`src/rtl/arch_state_reg_pkg.sv`:
```
// ---------------------------------------------------------------------------
// arch_state_reg_pkg
// Shared definitions for the architectural-state register block:
//   - packed slot offsets of the ten 32-bit registers inside the 320-bit state
//   - register selectors (REG_*)
//   - EFLAGS reserved-bit mask (bit 1 always reads as one)
//   - FSM state encodings
//   - helper that applies the EFLAGS reserved bit to a captured state
// ---------------------------------------------------------------------------
package arch_state_reg_pkg;

    localparam int ARCH_STATE_W = 320;
    localparam int ARCH_REG_W   = 32;

    // Slot offsets within the packed state vector
    localparam int EAX_OFF    = 0;
    localparam int EBX_OFF    = 32;
    localparam int ECX_OFF    = 64;
    localparam int EDX_OFF    = 96;
    localparam int ESI_OFF    = 128;
    localparam int EDI_OFF    = 160;
    localparam int ESP_OFF    = 192;
    localparam int EBP_OFF    = 224;
    localparam int EIP_OFF    = 256;
    localparam int EFLAGS_OFF = 288;

    // EFLAGS bit 1 is architecturally reserved and always set
    localparam logic [31:0] EFLAGS_RSVD_MASK = 32'h0000_0002;

    typedef enum logic [3:0] {
        REG_EAX    = 4'd0,
        REG_EBX    = 4'd1,
        REG_ECX    = 4'd2,
        REG_EDX    = 4'd3,
        REG_ESI    = 4'd4,
        REG_EDI    = 4'd5,
        REG_ESP    = 4'd6,
        REG_EBP    = 4'd7,
        REG_EIP    = 4'd8,
        REG_EFLAGS = 4'd9
    } reg_sel_e;

    typedef enum logic [1:0] {
        ST_IDLE = 2'd0,
        ST_RUN  = 2'd1,
        ST_WAIT = 2'd2,
        ST_DONE = 2'd3
    } fsm_state_e;

    // Force the EFLAGS reserved bit on a state about to be stored
    function automatic logic [ARCH_STATE_W-1:0] apply_flags_rsvd(
        input logic [ARCH_STATE_W-1:0] s
    );
        logic [ARCH_STATE_W-1:0] r;
        r = s;
        r[EFLAGS_OFF +: ARCH_REG_W] = s[EFLAGS_OFF +: ARCH_REG_W] | EFLAGS_RSVD_MASK;
        return r;
    endfunction

    // State value right after reset: all zero except the reserved flag
    function automatic logic [ARCH_STATE_W-1:0] reset_state();
        logic [ARCH_STATE_W-1:0] r;
        r = '0;
        r[EFLAGS_OFF +: ARCH_REG_W] = EFLAGS_RSVD_MASK;
        return r;
    endfunction

endpackage

```
`src/rtl/arch_state_reg_step_counter.sv`:
```
// ---------------------------------------------------------------------------
// step_counter
// Saturating step counter with a limit latched at clear time.
// Ports:
//   clk, rst       clock, synchronous active-high reset
//   clr            clear count to zero and latch limit_in
//   inc            count one completed step (saturates at all-ones)
//   limit_in       step limit offered at clear (0 = unbounded)
//   cnt            completed-step count
//   hit            the increment requested this cycle lands on the limit
// ---------------------------------------------------------------------------
module step_counter #(
    parameter int CNT_W = 16
) (
    input  logic             clk,
    input  logic             rst,
    input  logic             clr,
    input  logic             inc,
    input  logic [CNT_W-1:0] limit_in,
    output logic [CNT_W-1:0] cnt,
    output logic             hit
);

    logic [CNT_W-1:0] cnt_r;
    logic [CNT_W-1:0] limit_r;
    logic [CNT_W-1:0] cnt_inc_s;

    // Saturating increment and terminal compare against the latched limit
    always_comb begin
        cnt_inc_s = cnt_r;
        hit       = 1'b0;
        if (cnt_r != {CNT_W{1'b1}}) begin
            cnt_inc_s = cnt_r + CNT_W'(1);
        end else begin
            cnt_inc_s = cnt_r;
        end
        if (limit_r != {CNT_W{1'b0}}) begin
            hit = (cnt_inc_s == limit_r);
        end else begin
            hit = 1'b0;
        end
    end

    // Count and limit registers; clear has priority over increment
    always_ff @(posedge clk) begin
        if (rst) begin
            cnt_r   <= {CNT_W{1'b0}};
            limit_r <= {CNT_W{1'b0}};
        end else if (clr) begin
            cnt_r   <= {CNT_W{1'b0}};
            limit_r <= limit_in;
        end else if (inc) begin
            cnt_r   <= cnt_inc_s;
        end
    end

    assign cnt = cnt_r;

endmodule

```
`src/rtl/arch_state_reg.sv`:
```
// ---------------------------------------------------------------------------
// arch_state_reg
// Holds the packed x86 architectural state (EAX..EFLAGS) across steps.
// Loads an initial state, presents it downstream, waits for the register
// file's next state, and repeats until step_limit steps complete.
// Ports:
//   clk, rst                  clock, synchronous active-high reset
//   load_valid/ready/state    initial state handshake
//   step_limit                steps to run (0 = unbounded), sampled at load
//   abort                     return to IDLE, keeping state and count
//   cur_valid/ready/state     current state to decode/execute
//   nxt_valid/ready/state     next state from the register file
//   step_cnt                  completed steps (saturating)
//   halted                    step limit reached
// ---------------------------------------------------------------------------
module arch_state_reg
    import arch_state_reg_pkg::*;
#(
    parameter int CNT_W   = 16,
    parameter int STATE_W = 320
) (
    input  logic               clk,
    input  logic               rst,
    input  logic               load_valid,
    output logic               load_ready,
    input  logic [STATE_W-1:0] load_state,
    input  logic [CNT_W-1:0]   step_limit,
    input  logic               abort,
    output logic               cur_valid,
    input  logic               cur_ready,
    output logic [STATE_W-1:0] cur_state,
    input  logic               nxt_valid,
    output logic               nxt_ready,
    input  logic [STATE_W-1:0] nxt_state,
    output logic [CNT_W-1:0]   step_cnt,
    output logic               halted
);

    fsm_state_e         state_r;
    logic [STATE_W-1:0] cur_state_r;
    logic               load_ready_r;
    logic               cur_valid_r;
    logic               nxt_ready_r;
    logic               halted_r;
    logic               load_take_s;
    logic               nxt_take_s;
    logic               hit_s;

    // Handshake acceptance; abort suppresses both captures
    always_comb begin
        load_take_s = 1'b0;
        nxt_take_s  = 1'b0;
        if (!abort) begin
            load_take_s = load_valid && ((state_r == ST_IDLE) || (state_r == ST_DONE));
            nxt_take_s  = nxt_valid && (state_r == ST_WAIT);
        end else begin
            load_take_s = 1'b0;
            nxt_take_s  = 1'b0;
        end
    end

    step_counter #(
        .CNT_W (CNT_W)
    ) u_step_counter (
        .clk      (clk),
        .rst      (rst),
        .clr      (load_take_s),
        .inc      (nxt_take_s),
        .limit_in (step_limit),
        .cnt      (step_cnt),
        .hit      (hit_s)
    );

    // Step FSM with registered handshake outputs and state capture
    always_ff @(posedge clk) begin
        if (rst) begin
            state_r      <= ST_IDLE;
            cur_state_r  <= reset_state();
            load_ready_r <= 1'b1;
            cur_valid_r  <= 1'b0;
            nxt_ready_r  <= 1'b0;
            halted_r     <= 1'b0;
        end else if (abort) begin
            state_r      <= ST_IDLE;
            load_ready_r <= 1'b1;
            cur_valid_r  <= 1'b0;
            nxt_ready_r  <= 1'b0;
            halted_r     <= 1'b0;
        end else begin
            case (state_r)
                ST_IDLE, ST_DONE: begin
                    if (load_valid) begin
                        state_r      <= ST_RUN;
                        cur_state_r  <= apply_flags_rsvd(load_state);
                        load_ready_r <= 1'b0;
                        cur_valid_r  <= 1'b1;
                        nxt_ready_r  <= 1'b0;
                        halted_r     <= 1'b0;
                    end
                end
                ST_RUN: begin
                    if (cur_ready) begin
                        state_r     <= ST_WAIT;
                        cur_valid_r <= 1'b0;
                        nxt_ready_r <= 1'b1;
                    end
                end
                ST_WAIT: begin
                    if (nxt_valid) begin
                        cur_state_r <= apply_flags_rsvd(nxt_state);
                        nxt_ready_r <= 1'b0;
                        if (hit_s) begin
                            state_r      <= ST_DONE;
                            halted_r     <= 1'b1;
                            load_ready_r <= 1'b1;
                        end else begin
                            state_r     <= ST_RUN;
                            cur_valid_r <= 1'b1;
                        end
                    end
                end
                default: begin
                    state_r      <= ST_IDLE;
                    load_ready_r <= 1'b1;
                    cur_valid_r  <= 1'b0;
                    nxt_ready_r  <= 1'b0;
                    halted_r     <= 1'b0;
                end
            endcase
        end
    end

    assign cur_state  = cur_state_r;
    assign load_ready = load_ready_r;
    assign cur_valid  = cur_valid_r;
    assign nxt_ready  = nxt_ready_r;
    assign halted     = halted_r;

endmodule

```
`config.mk`:
```
export PLATFORM = asap7
export DESIGN_NAME = arch_state_reg
export DESIGN_NICKNAME = d
export VERILOG_FILES = /design/src/rtl/arch_state_reg_pkg.sv /design/src/rtl/arch_state_reg_step_counter.sv /design/src/rtl/arch_state_reg.sv
export SDC_FILE = /design/constraint.sdc
export NUM_CORES = 1
export LEC_CHECK = 0
export BUFFER_PORTS_ARGS = -buffer_cell BUFx2_ASAP7_75t_R
export CAP_MARGIN = 20
export CORE_AREA = 2 2 32 32.2
export CORNER = TC
export CTS_CLUSTER_SIZE = 30
export DETAILED_ROUTE_END_ITERATION = 10
export DIE_AREA = 0 0 34 34.2
export PLACE_DENSITY_LB_ADDON = 0.15
export SLEW_MARGIN = 40
export SYNTH_ARGS = -nofsm -noshare
export SYNTH_HDL_FRONTEND = slang
export SYNTH_SLANG_ARGS = --single-unit
```
`constraint.sdc`:
```
# times in ps, capacitances in fF
create_clock -name clk -period 1080 [get_ports clk]
set_clock_uncertainty 5 [all_clocks]
set_input_delay 0 -clock clk [delete_from_list [all_inputs] [get_ports clk]]
set_output_delay 0 -clock clk [all_outputs]
set_load 0.5 [all_outputs]
```
`asap7_excerpts/config.mk`:
```
# From asap7/config.mk (excerpt)
# The design's config.mk overrides what is set with ?=.
export DONT_USE_CELLS          = *x1p*_ASAP7* *xp*_ASAP7*
export DONT_USE_CELLS          += SDF* ICG*
export MIN_ROUTING_LAYER       ?= M2
export MIN_CLK_ROUTING_LAYER   ?= M4
export MAX_ROUTING_LAYER       ?= M7
```
`asap7_excerpts/tech.lef`:
```
# From asap7/lef/asap7_tech_1x_201209.lef (excerpt)
LAYER M2
  TYPE ROUTING ;
  DIRECTION HORIZONTAL ;
  WIDTH 0.018 ;
  PITCH 0.045 0.036 ;
END M2
LAYER M3
  TYPE ROUTING ;
  DIRECTION VERTICAL ;
  PITCH 0.036 ;
  WIDTH 0.018 ;
END M3
LAYER M4
  TYPE ROUTING ;
  DIRECTION HORIZONTAL ;
  PITCH 0.048 ;
  WIDTH 0.024 ;
END M4
LAYER M5
  TYPE ROUTING ;
  DIRECTION VERTICAL ;
  PITCH 0.048 ;
  WIDTH 0.024 ;
END M5
LAYER M6
  TYPE ROUTING ;
  DIRECTION HORIZONTAL ;
  PITCH 0.064 ;
  WIDTH 0.032 ;
END M6
LAYER M7
  TYPE ROUTING ;
  DIRECTION VERTICAL ;
  PITCH 0.064 ;
  WIDTH 0.032 ;
  TYPE ROUTING ;
  DIRECTION VERTICAL ;
END M7
# From asap7/lef/asap7sc7p5t_28_R_1x_220121a.lef (excerpt)
SITE asap7sc7p5t
  CLASS CORE ;
  SIZE 0.054 BY 0.270 ;
END asap7sc7p5t
```
`asap7_excerpts/setRC.tcl`:
```
# From asap7/setRC.tcl (excerpt)
# kohm/um and fF/um, for estimates until the routed wires are extracted.
set_layer_rc -layer M2 -resistance 4.62311E-02 -capacitance 1.84542E-01
set_layer_rc -layer M3 -resistance 3.63251E-02 -capacitance 1.53955E-01
set_layer_rc -layer M4 -resistance 2.03083E-02 -capacitance 1.89434E-01
set_layer_rc -layer M5 -resistance 1.93005E-02 -capacitance 1.71593E-01
set_layer_rc -layer M6 -resistance 1.18619E-02 -capacitance 1.76146E-01
set_layer_rc -layer M7 -resistance 1.25311E-02 -capacitance 1.47030E-01
set_wire_rc -signal -resistance 3.23151E-02 -capacitance 1.73323E-01
set_wire_rc -clock -resistance 5.13971E-02 -capacitance 1.44549E-01
```
`asap7_excerpts/cells.lib`:
```
/* An excerpt, not the whole library; the values are those that the flow read. It holds, for a
   selection of cell families, the type with the most total area after synthesis (run 1). Some cells
   of the worst setup path after layout (run 1) are included. Delay tables are given for some arcs
   of that path, cut to the rows and columns near its slews and loads. Of an arc's conditions, only
   those that set its delay on the path are kept. Units and nominal conditions, the same in each
   file, are given once. Everything else is left out. */
/* asap7/lib/NLDM/asap7sc7p5t_AO_RVT_TT_nldm_211120.lib.gz */
library (asap7sc7p5t_AO_RVT_TT_nldm_211120) {
  delay_model : table_lookup;
  capacitive_load_unit (1,ff);
  leakage_power_unit : "1pW";
  time_unit : "1ps";
  voltage_unit : "1V";
  input_threshold_pct_fall : 50;
  input_threshold_pct_rise : 50;
  nom_temperature : 25;
  nom_voltage : 0.7;
  output_threshold_pct_fall : 50;
  output_threshold_pct_rise : 50;
  slew_lower_threshold_pct_fall : 10;
  slew_lower_threshold_pct_rise : 10;
  slew_upper_threshold_pct_fall : 90;
  slew_upper_threshold_pct_rise : 90;
  operating_conditions (PVT_0P7V_25C) {
    process : 1;
    temperature : 25;
    voltage : 0.7;
  }
  lu_table_template (delay_template_7x7_x1) {
    variable_1 : input_net_transition;
    variable_2 : total_output_net_capacitance;
  }
  cell (AO21x1_ASAP7_75t_R) {
    area : 0.08748;
    leakage_power () {
      value : 121.333;
    }
    pin (Y) {
      direction : output;
      function : "(A1 * A2) + (B)";
      timing () {
        related_pin : "B";
        timing_sense : positive_unate;
        timing_type : combinational;
        when : "(!A1 * A2)";
        cell_fall (delay_template_7x7_x1) {
          index_1 ("10, 20");
          index_2 ("0.72, 1.44, 2.88");
          values ( \
            "22.0584, 25.1099, 30.3734", \
            "24.6174, 27.6486, 32.9208" \
          );
        }
      }
    }
    pin (A1) {
      direction : input;
      capacitance : 0.556025;
      rise_capacitance : 0.556025;
      fall_capacitance : 0.547479;
    }
    pin (A2) {
      direction : input;
      capacitance : 0.57002;
      rise_capacitance : 0.57002;
      fall_capacitance : 0.56961;
    }
    pin (B) {
      direction : input;
      capacitance : 0.570737;
      rise_capacitance : 0.56451;
      fall_capacitance : 0.570737;
    }
  }
}
/* asap7/lib/NLDM/asap7sc7p5t_INVBUF_RVT_TT_nldm_220122.lib.gz */
library (asap7sc7p5t_INVBUF_RVT_TT_nldm_211120) {
  lu_table_template (delay_template_7x7_x1) {
    variable_1 : input_net_transition;
    variable_2 : total_output_net_capacitance;
  }
  cell (BUFx2_ASAP7_75t_R) {
    area : 0.0729;
    pin (Y) {
      direction : output;
      function : "A";
      timing () {
        related_pin : "A";
        timing_sense : positive_unate;
        timing_type : combinational;
        cell_rise (delay_template_7x7_x1) {
          index_1 ("5, 10, 20");
          index_2 ("1.44, 2.88");
          values ( \
            "17.1391, 20.4947", \
            "18.9382, 22.2233", \
            "22.2077, 25.515" \
          );
        }
      }
    }
    pin (A) {
      direction : input;
      capacitance : 0.534279;
      rise_capacitance : 0.534279;
      fall_capacitance : 0.53423;
    }
  }
  cell (INVx4_ASAP7_75t_R) {
    area : 0.08748;
    pin (Y) {
      direction : output;
      function : "!A";
      timing () {
        related_pin : "A";
        timing_sense : negative_unate;
        timing_type : combinational;
        cell_fall (delay_template_7x7_x1) {
          index_1 ("20, 40, 80");
          index_2 ("23.04, 46.08, 92.16");
          values ( \
            "27.7135, 46.4989, 84.037", \
            "34.9901, 53.5655, 91.2315", \
            "46.9008, 68.0923, 105.41" \
          );
        }
      }
    }
    pin (A) {
      direction : input;
      capacitance : 2.33645;
      rise_capacitance : 2.3361;
      fall_capacitance : 2.33645;
    }
  }
}
/* asap7/lib/NLDM/asap7sc7p5t_OA_RVT_TT_nldm_211120.lib.gz */
library (asap7sc7p5t_OA_RVT_TT_nldm_211120) {
  cell (OA211x2_ASAP7_75t_R) {
    area : 0.11664;
    leakage_power () {
      value : 158.446;
    }
    pin (Y) {
      direction : output;
      function : "(A1 * B * C) + (A2 * B * C)";
    }
    pin (A1) {
      direction : input;
      capacitance : 0.488092;
      rise_capacitance : 0.483123;
      fall_capacitance : 0.488092;
    }
    pin (A2) {
      direction : input;
      capacitance : 0.516908;
      rise_capacitance : 0.516651;
      fall_capacitance : 0.516908;
    }
    pin (B) {
      direction : input;
      capacitance : 0.393812;
      rise_capacitance : 0.393812;
      fall_capacitance : 0.387549;
    }
    pin (C) {
      direction : input;
      capacitance : 0.404454;
      rise_capacitance : 0.404454;
      fall_capacitance : 0.395856;
    }
  }
}
/* asap7/lib/NLDM/asap7sc7p5t_SEQ_RVT_TT_nldm_220123.lib */
library (asap7sc7p5t_SEQ_RVT_TT_nldm_220123) {
  lu_table_template (delay_template_7x7) {
    variable_1 : input_net_transition;
    variable_2 : total_output_net_capacitance;
  }
  cell (DFFHQNx1_ASAP7_75t_R) {
    area : 0.2916;
    leakage_power () {
      value : 229.737;
    }
    pin (QN) {
      direction : output;
      function : "IQN";
      timing () {
        related_pin : "CLK";
        timing_sense : non_unate;
        timing_type : rising_edge;
        cell_rise (delay_template_7x7) {
          index_1 ("10, 20");
          index_2 ("1.44, 2.88, 5.76");
          values ( \
            "53.4897, 61.4278, 74.7336", \
            "56.7494, 64.6866, 77.9935" \
          );
        }
      }
    }
    pin (CLK) {
      direction : input;
      capacitance : 0.474736;
      rise_capacitance : 0.474467;
      fall_capacitance : 0.474736;
    }
    pin (D) {
      direction : input;
      capacitance : 0.558822;
      rise_capacitance : 0.558822;
      fall_capacitance : 0.555706;
    }
    ff (IQN,IQNN) {
      clocked_on : "CLK";
      next_state : "!D";
    }
  }
}
/* asap7/lib/NLDM/asap7sc7p5t_SIMPLE_RVT_TT_nldm_211120.lib.gz */
library (asap7sc7p5t_SIMPLE_RVT_TT_nldm_211120) {
  lu_table_template (delay_template_7x7_x1) {
    variable_1 : input_net_transition;
    variable_2 : total_output_net_capacitance;
  }
  cell (AND2x2_ASAP7_75t_R) {
    area : 0.08748;
    pin (Y) {
      direction : output;
      function : "(A * B)";
      timing () {
        related_pin : "A";
        timing_sense : positive_unate;
        timing_type : combinational;
        cell_fall (delay_template_7x7_x1) {
          index_1 ("40, 80");
          index_2 ("5.76, 11.52");
          values ( \
            "40.5906, 50.3558", \
            "51.0381, 60.9304" \
          );
        }
      }
    }
    pin (A) {
      direction : input;
      capacitance : 0.483326;
      rise_capacitance : 0.483326;
      fall_capacitance : 0.470103;
    }
    pin (B) {
      direction : input;
      capacitance : 0.526322;
      rise_capacitance : 0.526025;
      fall_capacitance : 0.526322;
    }
  }
  cell (AND3x1_ASAP7_75t_R) {
    area : 0.08748;
    leakage_power () {
      value : 100.76;
    }
    pin (Y) {
      direction : output;
      function : "(A * B * C)";
    }
    pin (A) {
      direction : input;
      capacitance : 0.589755;
      rise_capacitance : 0.589102;
      fall_capacitance : 0.589755;
    }
    pin (B) {
      direction : input;
      capacitance : 0.553015;
      rise_capacitance : 0.553015;
      fall_capacitance : 0.541101;
    }
    pin (C) {
      direction : input;
      capacitance : 0.55229;
      rise_capacitance : 0.55229;
      fall_capacitance : 0.539277;
    }
  }
  cell (NAND2x1_ASAP7_75t_R) {
    area : 0.08748;
    leakage_power () {
      value : 91.2355;
    }
    pin (Y) {
      direction : output;
      function : "(!A) + (!B)";
    }
    pin (A) {
      direction : input;
      capacitance : 0.990183;
      rise_capacitance : 0.990183;
      fall_capacitance : 0.953971;
    }
    pin (B) {
      direction : input;
      capacitance : 0.990331;
      rise_capacitance : 0.988843;
      fall_capacitance : 0.990331;
    }
  }
  cell (OR3x1_ASAP7_75t_R) {
    area : 0.08748;
    pin (Y) {
      direction : output;
      function : "(A) + (B) + (C)";
      timing () {
        related_pin : "C";
        timing_sense : positive_unate;
        timing_type : combinational;
        cell_fall (delay_template_7x7_x1) {
          index_1 ("10, 20");
          index_2 ("0.72, 1.44");
          values ( \
            "29.074, 32.6708", \
            "31.1625, 34.7543" \
          );
        }
      }
    }
    pin (A) {
      direction : input;
      capacitance : 0.591509;
      rise_capacitance : 0.591509;
      fall_capacitance : 0.589412;
    }
    pin (B) {
      direction : input;
      capacitance : 0.553062;
      rise_capacitance : 0.541743;
      fall_capacitance : 0.553062;
    }
    pin (C) {
      direction : input;
      capacitance : 0.553348;
      rise_capacitance : 0.540973;
      fall_capacitance : 0.553348;
    }
  }
}
```
# Word level (Yosys, flattened, before mapping)

Index checks and enable logic that the tools add are counted.

Equal/unequal tests: 10
Bitwise operators: 1
Multiplexer cells: 24
Add/sub/neg operators: 1
Reduce and logical (&&, ||, !) cells: 13

Operator list:

| operator                | number |
|---|---|
| $mux W320               | 2 |
| $pmux W320 S2           | 1 |
| $add A16 B1 Y16 const B | 1 |
| $eq A16 B16 Y1          | 1 |
| $mux W16                | 1 |
| $ne A16 B16 Y1 const B  | 1 |
| $reduce_bool A16 Y1     | 1 |
| $mux W1                 | 12 |
| $reduce_and A4 Y1       | 3 |
| $ne A2 B2 Y1 const B    | 5 |
| $mux W2                 | 4 |
| $pmux W1 S3             | 2 |
| $pmux W2 S3             | 1 |
| $reduce_or A2 Y1        | 3 |
| $eq A2 B2 Y1 const B    | 2 |
| $reduce_and A3 Y1       | 1 |
| $eq A2 B1 Y1 const B    | 1 |
| $logic_and A1 B1 Y1     | 2 |
| $logic_not A2 Y1        | 1 |
| $pmux W1 S2             | 1 |
| $reduce_bool A2 Y1      | 1 |
| $logic_or A1 B1 Y1      | 1 |
| $not A1 Y1              | 1 |

Word-level logic and storage cells: 57
Output and inout port bits: 340
Register bits after elaboration: 358

# Depth between registers and ports, before layout

Gate-level depths: netlist (run 1).

Depth in word-level cells: 7
Gate-level depth with buffers: 11

# Cells and area by module

Synthesis (run 1) repeated with hierarchy kept, for this count alone.

Cell total of the unflattened synthesis: 2135
Area total of the unflattened synthesis: 312.333 um^2

By module, submodules not included:

| module         | cells an instance | area each (um^2) | sequential area each (um^2) | instances |
|---|---|---|---|---|
| arch_state_reg | 1895              | 282.560          | 94.770                      | 1 |
| step_counter   | 240               | 29.772           | 9.331                       | 1 |

# Worst setup path after synthesis (run 1)

Ideal clock, no wire load.

Path kind: register to register
Start point: register u_step_counter.cnt_r[1], in the netlist u_step_counter.cnt[1]
End point: register halted_r, in the netlist halted
Period minus slack after synthesis: 406.2 ps
Buffers on the path: 3
Setup time: 20.1 ps
Arrival time: 381.1 ps
Slack: 673.8 ps
Required time: 1054.9 ps
Cell stages (with the launch flop): 12
Cell sequence: DFFHQNx1 -> BUFx6f -> OR5x1 -> BUFx6f -> OR5x1 -> BUFx3 -> OR2x2 -> AO21x1 -> XOR2x2 -> AND5x2 -> AND3x1 -> OA211x2

Longest elaborated chain between the ends: 6
Elaborated cells on any way between the ends: 7

Ends and longest elaborated chain:

| what                                              | RTL line                                                             | RTL |
|---|---|---|
| start, declared                                   | arch_state_reg_step_counter.sv:24                                    | `logic [CNT_W-1:0] cnt_r;` |
| start signal, assigned                            | arch_state_reg_step_counter.sv:47                                    | `cnt_r <= {CNT_W{1'b0}};` |
| start signal, assigned                            | arch_state_reg_step_counter.sv:50                                    | `cnt_r <= {CNT_W{1'b0}};` |
| start signal, assigned                            | arch_state_reg_step_counter.sv:53                                    | `cnt_r <= cnt_inc_s;` |
| $add A16 B1 Y16 or $ne A16 B16 Y1 (tied branches) | arch_state_reg_step_counter.sv:33, arch_state_reg_step_counter.sv:32 |  |
| $mux W16 (*)                                      | arch_state_reg_step_counter.sv:32                                    | `if (cnt_r != {CNT_W{1'b1}}) begin` |
| $eq A16 B16 Y1 (*)                                | arch_state_reg_step_counter.sv:38                                    | `hit = (cnt_inc_s == limit_r);` |
| $mux W1 (*)                                       | arch_state_reg_step_counter.sv:37                                    | `if (limit_r != {CNT_W{1'b0}}) begin` |
| $ne A2 B2 Y1 (no line) (*)                        | -                                                                    |  |
| $reduce_and A4 Y1 (no line) (*)                   | -                                                                    |  |
| end signal, assigned                              | arch_state_reg.sv:82                                                 | `halted_r <= 1'b0;` |
| end signal, assigned                              | arch_state_reg.sv:88                                                 | `halted_r <= 1'b0;` |
| end signal, assigned                              | arch_state_reg.sv:98                                                 | `halted_r <= 1'b0;` |
| end, declared                                     | arch_state_reg.sv:44                                                 | `logic halted_r;` |

Mark *: on every way between the ends. The rest lies on a longest branch, timed or not.
A chain may end at the register's enable or synchronous reset.

# Worst setup path in the final report (run 1)

Start point: register state_r[1]
End point: register cur_state_r[114], in the netlist cur_state[114]

Longest elaborated chain between the ends: 4
Elaborated cells on any way between the ends: 9

Ends and longest elaborated chain:

| what                                                         | RTL line              | RTL |
|---|---|---|
| start, declared                                              | arch_state_reg.sv:39  | `fsm_state_e state_r;` |
| start signal, assigned                                       | arch_state_reg.sv:77  | `state_r <= ST_IDLE;` |
| start signal, assigned                                       | arch_state_reg.sv:84  | `state_r <= ST_IDLE;` |
| start signal, assigned                                       | arch_state_reg.sv:93  | `state_r <= ST_RUN;` |
| $eq A2 B2 Y1 or $logic_not A2 Y1 (tied branches)             | arch_state_reg.sv:90  | `case (state_r)` |
| $reduce_or A2 Y1                                             | arch_state_reg.sv:90  |  |
| $ne A2 B2 Y1 (no line) or $reduce_bool A2 Y1 (tied branches) | -                     |  |
| $reduce_and A4 Y1 (no line)                                  | -                     |  |
| end signal, assigned                                         | arch_state_reg.sv:78  | `cur_state_r <= reset_state();` |
| end signal, assigned                                         | arch_state_reg.sv:94  | `cur_state_r <= apply_flags_rsvd(load_state);` |
| end signal, assigned                                         | arch_state_reg.sv:110 | `cur_state_r <= apply_flags_rsvd(nxt_state);` |
| end, declared                                                | arch_state_reg.sv:40  | `logic [STATE_W-1:0] cur_state_r;` |

Several ways; a longest one is shown, not always the timed one.

# Cells and area after synthesis (run 1), for the excerpt's cell types

Cells by type:

| cell                          | number | area (um^2) |
|---|---|---|
| DFFHQNx1                      | 357    | 104.101 |
| OA211x2                       | 349    | 40.707 |
| NAND2x1                       | 349    | 30.531 |
| AND3x1                        | 330    | 28.868 |
| AO21x1                        | 330    | 28.868 |
| BUFx2                         | 227    | 16.548 |
| OR3x1                         | 14     | 1.225 |
| AND2x2                        | 9      | 0.787 |
| types not in the excerpt (25) | 438    | 26.186 |
| total                         | 2403   | 277.822 |

# Slew, load and delay along the final worst setup path (run 1)

Loads are pin plus wire capacitance. Wire resistance can move a delay away from a plain table lookup.

Path kind: register to register
Launch clock arrival: 92.7 ps

Arc by arc:

| cell     | pins      | edges        | wire delay to the input (ps) | input slew (ps) | fanout | output load (fF) | arc delay (ps) |
|---|---|---|---|---|---|---|---|
| DFFHQNx1 | CLK to QN | rise to rise | 0.0                          | 15.5            | 5      | 5.17             | 73.6 |
| INVx4    | A to Y    | rise to fall | 0.4                          | 57.9            | 50     | 41.04            | 44.4 |
| AND2x2   | B to Y    | fall to fall | 1.3                          | 93.8            | 4      | 2.67             | 45.0 |
| OR3x1    | C to Y    | fall to fall | 0.1                          | 16.9            | 1      | 0.64             | 30.1 |
| AO21x1   | B to Y    | fall to fall | 0.0                          | 11.2            | 1      | 0.71             | 22.3 |
| BUFx3    | A to Y    | fall to fall | 0.1                          | 10.8            | 34     | 29.21            | 46.4 |
| AND2x2   | A to Y    | fall to fall | 5.0                          | 79.1            | 8      | 8.07             | 53.7 |
| BUFx12   | A to Y    | fall to fall | 2.1                          | 36.2            | 20     | 17.32            | 37.9 |
| BUFx10   | A to Y    | fall to fall | 6.0                          | 28.4            | 12     | 13.55            | 32.1 |
| BUFx10   | A to Y    | fall to fall | 4.5                          | 23.1            | 36     | 34.27            | 32.5 |
| BUFx24   | A to Y    | fall to fall | 0.7                          | 37.2            | 74     | 66.05            | 37.6 |
| BUFx24   | A to Y    | fall to fall | 12.9                         | 56.9            | 69     | 59.96            | 44.4 |
| NAND2x1  | B to Y    | fall to rise | 38.2                         | 122.9           | 1      | 0.57             | 27.5 |
| OA211x2  | B to Y    | rise to rise | 0.0                          | 29.4            | 1      | 0.71             | 30.7 |
| BUFx2    | A to Y    | rise to rise | 0.1                          | 14.1            | 1      | 0.69             | 18.6 |

Arrival time: 741.1 ps
Required time: 1155.0 ps
Slack: 413.9 ps

==> flow_metrics.tcl, run 1 <==
set metrics [dict create \
    holdBufCountCts 705 \
    whs_ps -3.61 \
    grt_setup_unrepaired "false" \
    cpMaxStageDelayCell "DFFHQNx1" \
    ir_worst_vdd_uv 1200 \
    yosys.area.top_type "DFFHQNx1" \
    synthArstFlopShare_pct 0 \
    dr.first_iter.drc_count 604 \
    synthCells 2403 \
    avgSynthCellArea_sq_um 0.116 \
    gp_congestion 0.604 \
    area_growth_pct 71.2 \
    diodes 0 \
    netlist_area_sq_um 278 \
    rows 111 \
    maxCapViolations 0 \
    final_antenna_net_count 0 \
    path_cells "INVx4 -> AND2x2 -> OR3x1 -> AO21x1 -> BUFx3 -> AND2x2 -> BUFx12 -> BUFx10 -> BUFx10 -> BUFx24 -> BUFx24 -> NAND2x1 -> OA211x2 -> BUFx2" \
    chipWidth_um 34 \
    p_leak_nw 452 \
    grt_pass1_wl_um 16700 \
    die_y_um 34.2 \
    pwr_density_cell_nw_per_um2 2470 \
    cts_made_buffers 22 \
    synth_seq_cells 357 \
    wl_per_cell_um 2.50 \
    dieArea_sq_um 1160 \
    ios 1002 \
    r2r_slack_ps 414 \
    htree_levels 1 \
    endpoint_kind "flop" \
    ys_top_cells_by_area "DFFHQNx1, OA211x2, NAND2x1, AND3x1, AO21x1" \
    viasPerCell 6.54 \
    synth_warnings 1 \
    slew-limit-headroom_pct 29.2 \
    drive_gt1_share_pct 63.1 \
    place_ws_ps 420 \
    holdPathEnd "cur_state[224]" \
    busiest_layer "M2" \
    regArea_sq_um 104 \
    r2r-start "state_r[1]" \
    yosysSeqAreaShare_pct 37.5 \
    path_class "flop to flop" \
    status "finished, violations left" \
    nets 5457 \
    portBuffers 998 \
    multi_input_area_sq_um 141 \
    tightestPinTransition_ps 227 \
    worstHoldStart "nxt_state[224]" \
    critPathMaxFanout 74 \
    groute.layer.m4.usage_pct 7.32 \
    start_util_pct 31.0 \
    totalWireLength_um 12700 \
    synth_common_cells "DFFHQNx1, INVx1, NAND2x1, OA211x2" \
    use_m3_pct 21.3 \
    route.m3.wl_um 5740 \
    cts_num_sinks 357 \
    final-instance-count-excl-fill 5088 \
    fillers 4684 \
    hp-class "input pin to flop" \
    overflow 0 \
    critPathMaxStageDelay_ps 74 \
    fin_crit_ps 666 \
    insertion_delay_ps 95 \
    worstHoldPathCells 6 \
    synthDistinctLibCells 33 \
    clk_pin_slew_ps 21 \
    finalCritPeriodShare_pct 61.7 \
    synth_ff_type "DFFHQNx1" \
    ctsResizeCount 0 \
    m4RoutedLength_um 1910 \
    cp-start-kind "flop" \
    r2r-end "cur_state[114]" \
    synth.most_common_cell "DFFHQNx1" \
    cts.root.buffer_cell "BUFx8" \
    finalSetupViolCount 0 \
    drv_slew 0 \
    grt_max_degree 127 \
    drcViolationCount 0 \
    use_m2_pct 21.8 \
    cts_setup_buffers 0 \
    r2r_cells 14 \
    violations "hold timing" \
    drt_pass1_iterations 4 \
    hold_viol_final 10 \
    cts_tree "built" \
    setup_tns_ps 0 \
    dp_hpwl_um 9300 \
    postLayoutSetupSlackWorst_ps 414 \
    clock.fmax_ghz 1.50 \
    num_vias 33300 \
    fp.coreArea_sq_um 897 \
    clk_path_buf_depth 3 \
    yosys.area.top_type_share_pct 37.5 \
    grtUsageTotal_pct 11.5 \
    crit_arrival_ps 741 \
    worstPathRequired_ps 1155 \
    place_inst 3478 \
    syn_nets 3065 \
    grt_pass1_vias 26900 \
    wl_m2_um 3990 \
]
==> metrics by stage <==
stage | util, % | area [sq um] | power [W]
global route | 53.1 | 476 | 0.00121
detailed placement | 38.8 | 348 | 0.000737
global placement | 38.3 | 344 | 0.000732
finish | 53.1 | 476 | 0.00117
CTS | 45.6 | 409 | 0.00111
floorplan | - | 278 | 0.000632
==> layout make-up <==
class / count / area share, %
repair buffers: 2603 / 41.6
multi-input cells: 1458 / 29.6
flip-flops and latches: 357 / 21.9
inverters: 352 / 3.26
clock buffers: 36 / 1.91
well taps: 278 / 1.70
clock inverters: 3 / 0.0460
tie cells: 1 / 0.00920
==> flip-flops by register name (all words and copies together) (netlist names) <==
name,flops
u_step_counter.cnt,16
u_step_counter.limit_r,16
cur_valid,1
cur_state,319
nxt_ready,1
halted,1
load_ready,1
state_r,2
==> power by group <==
part           switching [W]  total, W  internal, W
clock               0.000145  0.000321     0.000176
combinational       0.000152  0.000392     0.000240
sequential         0.0000239  0.000461     0.000437
==> layout by cell type, fill, tap and decap left out, drive strengths merged <==
master / count
OA31: 1
TIEHI: 1
NAND3: 1
DFFHQN: 357
AO221: 2
AND5: 4
OR5: 2
OR2: 7
AND3: 330
AND2: 9
AO22: 2
XOR2: 6
OR4: 8
AOI211: 1
OA221: 1
OA211: 349
AND4: 1
BUF: 2639
XNOR2: 9
NOR3: 3
NAND2: 349
OA21: 7
OR3: 14
INV: 355
OAI21: 14
AOI221: 1
AO21: 330
AOI21: 3
NOR2: 4
==> worst max-delay path by stage <==
stage                               start              to  slack, ps  cells past startpoint
floorplan           u_step_counter.cnt[1]          halted        674                     11
global placement               state_r[0]  cur_state[255]        449                      8
detailed placement             state_r[0]  cur_state[114]        420                     10
CTS                            state_r[0]  cur_state[111]        406                     11
global route                   state_r[1]  cur_state[115]        381                     14
finish                         state_r[1]  cur_state[114]        414                     14
==> logic make-up after synthesis <==
group                     synth area share, %
AOI/OAI and AO/OA                        26.5
xor gates and xnor gates                0.871
buffers and inverters                    11.8
DFF                                      37.5
other                                  0.0157
and+or+nand+nor                          23.3
==> worst max-delay path, delay by kind of cell, from the launching register on <==
kind / cells / cell delay [ps]
simple gates: 4 / 156
compound gates: 2 / 53
buf+inv: 8 / 294
flops: 1 / 74
==> metal layers <==
metal  up-vias  share of wire (%)
M1       12900                  -
M2       17000                 31
M3        2713                 45
M4         727                 15
M5           4                8.5
M6           0                  0
M7           -                  0
(Power assumes the default switching activity.)
==> run 2: changes to the inputs <==
--- a/config.mk
+++ b/config.mk
@@ -7,11 +7,11 @@
 export LEC_CHECK = 0
 export BUFFER_PORTS_ARGS = -buffer_cell BUFx2_ASAP7_75t_R
 export CAP_MARGIN = 20
-export CORE_AREA = 2 2 32 32.2
+export CORE_AREA = 2 2 32.3 32.5
 export CORNER = TC
 export CTS_CLUSTER_SIZE = 30
 export DETAILED_ROUTE_END_ITERATION = 10
-export DIE_AREA = 0 0 34 34.2
+export DIE_AREA = 0 0 34.3 34.5
 export PLACE_DENSITY_LB_ADDON = 0.15
 export SLEW_MARGIN = 40
 export SYNTH_ARGS = -nofsm -noshare
==> constraint.sdc (replaced) <==
# times in ps, capacitances in fF
create_clock -name clk -period 695 [get_ports clk]
set_clock_uncertainty 5 [all_clocks]
set_input_delay 0 -clock clk [delete_from_list [all_inputs] [get_ports clk]]
set_output_delay 0 -clock clk [all_outputs]
set_load 0.5 [all_outputs]
==> run 2 against run 1 <==
Net effect: the run still ends with hold timing unresolved; critical path depth down 4; die area is 1.8% higher; combinational power increased by 55%; routed wire length decreased by 1.9%; first-iteration DRC count up 7.0%.
==> flow_metrics.tcl, run 2 (synthesized netlist as in run 1, its figures left out) <==
set metrics [dict create \
    area_growth_pct 71.6 \
    wl_per_cell_um 2.45 \
    swShare_pct 27.8 \
    cts_made_buffers 22 \
    viasPerCell 6.51 \
    internal-power_w 0.00131 \
    whs_ps -1.95 \
    maxCapViolations 0 \
    ctsResizeCount 0 \
    cp-start-kind "flop" \
    chipWidth_um 34.3 \
    start_util_pct 30.4 \
    p_switching_w 0.000505 \
    status "finished, violations left" \
    clkPwrFrac_pct 27.1 \
    drt_pass1_iterations 4 \
    hp-class "input pin to flop" \
    grt_setup_unrepaired "false" \
    insertion_delay_ps 95 \
    fp.coreArea_sq_um 914 \
    hold_viol_final 13 \
    rows 112 \
    clock.fmax_ghz 1.80 \
    p_leak_nw 454 \
    drcViolationCount 0 \
    grtUsageTotal_pct 11.2 \
    drv_slew 0 \
    ir_worst_vdd_uv 2210 \
    cts_num_sinks 357 \
    ios 1002 \
    htree_levels 1 \
    die_y_um 34.5 \
    postLayoutSetupSlackWorst_ps 139 \
    crit_arrival_ps 629 \
    drive_gt1_share_pct 63.1 \
    holdBufCountCts 705 \
    gp_congestion 0.593 \
    p_seq_share_pct 39.4 \
    dr.first_iter.drc_count 646 \
    path_class "flop to flop" \
    cts.root.buffer_cell "BUFx8" \
    portBuffers 998 \
    largest_reg_flops 319 \
    nets 5459 \
    dp_hpwl_um 9130 \
    grt_pass1_wl_um 16500 \
    setup_tns_ps 0 \
    grt_pass1_vias 26700 \
    place_ws_ps 166 \
    final_antenna_net_count 0 \
    diodes 0 \
    clk_pin_slew_ps 17 \
    clk_path_buf_depth 3 \
    finalSetupViolCount 0 \
    totalWireLength_um 12500 \
    num_vias 33200 \
    most-common-layout-cells "BUFx2, DFFHQNx1, INVx1" \
    overflow 0 \
    fin_util_pct 52.1 \
    tightestPinTransition_ps 215 \
    finalPower_w 0.00182 \
    pwr_density_cell_nw_per_um2 3810 \
    grt_max_degree 147 \
    r2r_slack_ps 139 \
    endpoint_kind "flop" \
    cts_setup_buffers 0 \
    worstPathRequired_ps 769 \
    combinationalPowerShare_pct 33.5 \
    final_common_cell "BUFx2" \
    fin_crit_ps 556 \
    violations "hold timing" \
    cts_tree "built" \
    finalCritPeriodShare_pct 79.9 \
    critPathMaxFanout 94 \
    dieArea_sq_um 1180 \
    slew-limit-headroom_pct 32.9 \
]
run 2: cell count changes in the layout (fill, tap and decap cells not counted), moves of 2 or more:
cell	before	now
BUFx16f	34	31
BUFx24	8	12
CKINVDCx5p33	0	3
BUFx10	11	2
BUFx4f	1	3
BUFx6f	4	8
run 2: layout make-up:
class	count	area [sq um]
Tap cell	281	8.19
Sequential cell	357	104
Clock buffer	33	8.53
Multi-Input combinational cell	1458	141
Fill cell	4805	438
Inverter	352	15.5
Tie cell	1	0.0437
Clock inverter	7	1.25
Timing Repair Buffer	2605	198
run 2: worst max-delay path, stage by stage (launching register included):
cell,delay [ps]
DFFHQNx1,74
INVx4,30
AND2x2,36
OR3x1,30
AO21x1,22
BUFx3,46
AND2x2,81
BUFx6f,56
NAND2x1,35
OA211x2,33
BUFx2,20
run 2: metal layers:
| metal | global-route usage (%) | share of wire [%] | up-vias | routed length (um) |
|---|---|---|---|---|
| M7 | 0 | 0.032 | - | 4 |
| M6 | 0 | 0 | 2 | 0 |
| M5 | 5.80 | 8.6 | 2 | 1080 |
| M4 | 7.18 | 14 | 659 | 1790 |
| M3 | 20.7 | 44 | 2734 | 5550 |
| M2 | 21.8 | 33 | 16900 | 4060 |
| M1 | - | - | 12900 | - |
run 2: final timing paths:
| path | from | to | depth (start not counted) |
|---|---|---|---|
| setup reg to reg | state_r[1] | cur_state[181] | 10 |
| hold / removal | nxt_state[241] | cur_state[241] | 6 |
| hold reg to reg | u_step_counter.cnt[15] | u_step_counter.cnt[15] | 1 |
| setup / recovery | state_r[1] | cur_state[181] | 10 |
run 2: power by group through the flow:
stage / clock (W) / combinational, W / sequential, W
after detailed placement: 0 / 0.000405 / 0.000736
after floorplan: 0 / 0.000250 / 0.000732
after global routing: 0.000517 / 0.000638 / 0.000718
after global placement: 0 / 0.000402 / 0.000736
final: 0.000492 / 0.000609 / 0.000716
after CTS: 0.000499 / 0.000493 / 0.000717
run 2: metrics by stage:
stage | hold WS (ps) | cell area [sq um] | std cells
after floorplan | 14.4 | 278 | 2403
after global placement | 31.0 | 345 | 3474
after detailed placement | 31.0 | 347 | 3480
after CTS | -55.9 | 408 | 4225
after global routing | -6.91 | 477 | 5094
final | -1.95 | 477 | 5094
==> run 3: changes to the inputs <==
==> constraint.sdc (replaced) <==
# times in ps, capacitances in fF
create_clock -name clk -period 540 [get_ports clk]
set_clock_uncertainty 5 [all_clocks]
set_input_delay 0 -clock clk [delete_from_list [all_inputs] [get_ports clk]]
set_output_delay 0 -clock clk [all_outputs]
set_load 0.5 [all_outputs]
==> run 3 against run 2 <==
Net effect: the flow still finishes with violations (hold timing); worst hold slack worse by 3.6 ps; die area unchanged; clock-buffer cell count up 2; critical path depth down 1; flip-flop and latch count unchanged; register-to-register slack worse by 65 ps; cell area down 0.11%; global-route usage down 0.060 points; combinational power up 29%; non-clock buffer count down 1; routed wire length about the same; utilization down 0.057 points.
==> flow_metrics.tcl, run 3 (synthesized netlist as in run 1, its figures left out) <==
set metrics [dict create \
    ir_worst_vdd_uv 2800 \
    tightestPinTransition_ps 245 \
    worstPathRequired_ps 614 \
    cts_tree "built" \
    critPathMaxFanout 9 \
    finalCritPeriodShare_pct 86.1 \
    ctsResizeCount 0 \
    hp-class "input pin to flop" \
    start_util_pct 30.4 \
    portBuffers 998 \
    die_y_um 34.5 \
    drive_gt1_share_pct 63.1 \
    insertion_delay_ps 98 \
    gp_congestion 0.600 \
    htree_levels 1 \
    endpoint_kind "flop" \
    grt_pass1_vias 26600 \
    hold_viol_final 49 \
    drt_pass1_iterations 4 \
    rows 112 \
    drv_slew 0 \
    clock.fmax_ghz 2.15 \
    dp_hpwl_um 9110 \
    cts_num_sinks 357 \
    num_vias 33100 \
    final_antenna_net_count 0 \
    cp-start-kind "flop" \
    slew-limit-headroom_pct 23.3 \
    p_leak_nw 453 \
    wl_per_cell_um 2.45 \
    setup_tns_ps 0 \
    cts_made_buffers 23 \
    whs_ps -5.59 \
    path_class "flop to flop" \
    chipWidth_um 34.3 \
    clk_path_buf_depth 3 \
    grt_pass1_wl_um 16500 \
    fp.coreArea_sq_um 914 \
    viasPerCell 6.50 \
    pwr_density_cell_nw_per_um2 4920 \
    ios 1002 \
    holdBufCountCts 709 \
    grt_setup_unrepaired "false" \
    worstHoldPathCells 6 \
    fin_crit_ps 465 \
    area_growth_pct 71.4 \
    wl_m2_um 4060 \
    grtUsageTotal_pct 11.2 \
    largest_reg_flops 319 \
    drcViolationCount 0 \
    violations "hold timing" \
    fillers 4849 \
    status "finished, violations left" \
    m4RoutedLength_um 1850 \
    clk_pin_slew_ps 20 \
    route.m3.wl_um 5490 \
    nets 5459 \
    overflow 0 \
    cts.root.buffer_cell "BUFx8" \
    maxCapViolations 0 \
    r2r_cells 9 \
    grt_max_degree 188 \
    finalSetupViolCount 0 \
    crit_arrival_ps 539 \
    post_dp_cell_area_sq_um 348 \
    final_design_area_no_fill_sq_um 476 \
    final_common_cell "BUFx2" \
    totalWireLength_um 12500 \
    diodes 0 \
    cts_setup_buffers 0 \
    most-common-layout-cells "BUFx2, DFFHQNx1, INVx1" \
    dr.first_iter.drc_count 679 \
    dieArea_sq_um 1180 \
]
## run 3: cell types whose count changed in the layout (fill, tap and decap cells not counted), sizes merged
cell / delta
CKINVDC: -1
BUF: +1
INV: +1
## run 3: final cells by class
class	count	area (sq um)	area share (%)
timing repair buffer	2604	198	41.5
clock buffer	35	8.57	1.80
sequential	357	104	21.9
inverter	352	15.5	3.25
tie	1	0.0437	0.00919
clock inverter	7	1.20	0.251
tap	281	8.19	1.72
multi-input combinational	1458	141	29.6
## run 3: stage by stage
stage | power, W | hold slack, ps | worst slack [ps] | util (%) | cells
finish | 0.00234 | -5.59 | 74.9 | 52.1 | 5095
global route | 0.00241 | -9.80 | 64.7 | 52.1 | 5095
CTS | 0.00221 | -57.0 | 87.8 | 44.8 | 4233
detailed placement | 0.00147 | 31.0 | 92.9 | 38.0 | 3482
global placement | 0.00146 | 31.0 | 94.3 | 37.7 | 3473
floorplan | 0.00126 | 14.4 | 134 | - | 2403
## run 3: final timing paths
path | slack, ps | start | to
max | 75 | u_step_counter.cnt[1] | state_r[1]
min | -6 | nxt_state[199] | cur_state[199]
max reg2reg | 75 | u_step_counter.cnt[1] | state_r[1]
min reg2reg | 58 | u_step_counter.cnt[15] | u_step_counter.cnt[15]
## run 3: layer usage
| layer | up-vias | part of all wire, % | track usage [%] |
|---|---|---|---|
| M6 | 0 | 0 | 0 |
| M3 | 2696 | 44 | 20.6 |
| M7 | - | 0 | 0 |
| M5 | 6 | 8.6 | 5.83 |
| M2 | 16900 | 33 | 21.6 |
| M4 | 679 | 15 | 7.20 |
| M1 | 12900 | - | - |
## run 3: critical path, stage by stage, from the launching register on
cell and delay [ps]:
DFFHQNx1 81, OR4x1 79, OR3x1 63, OA21x2 34, XOR2x2 33, AND5x1 38
AND5x2 47, AND3x1 27, OA21x2 21, BUFx2 17
## run 3: report_power, final
| group | internal (W) | switching (W) |
|---|---|---|
| logic | 0.000479 | 0.000304 |
| clock network | 0.000335 | 0.000303 |
| registers | 0.000875 | 0.0000473 |
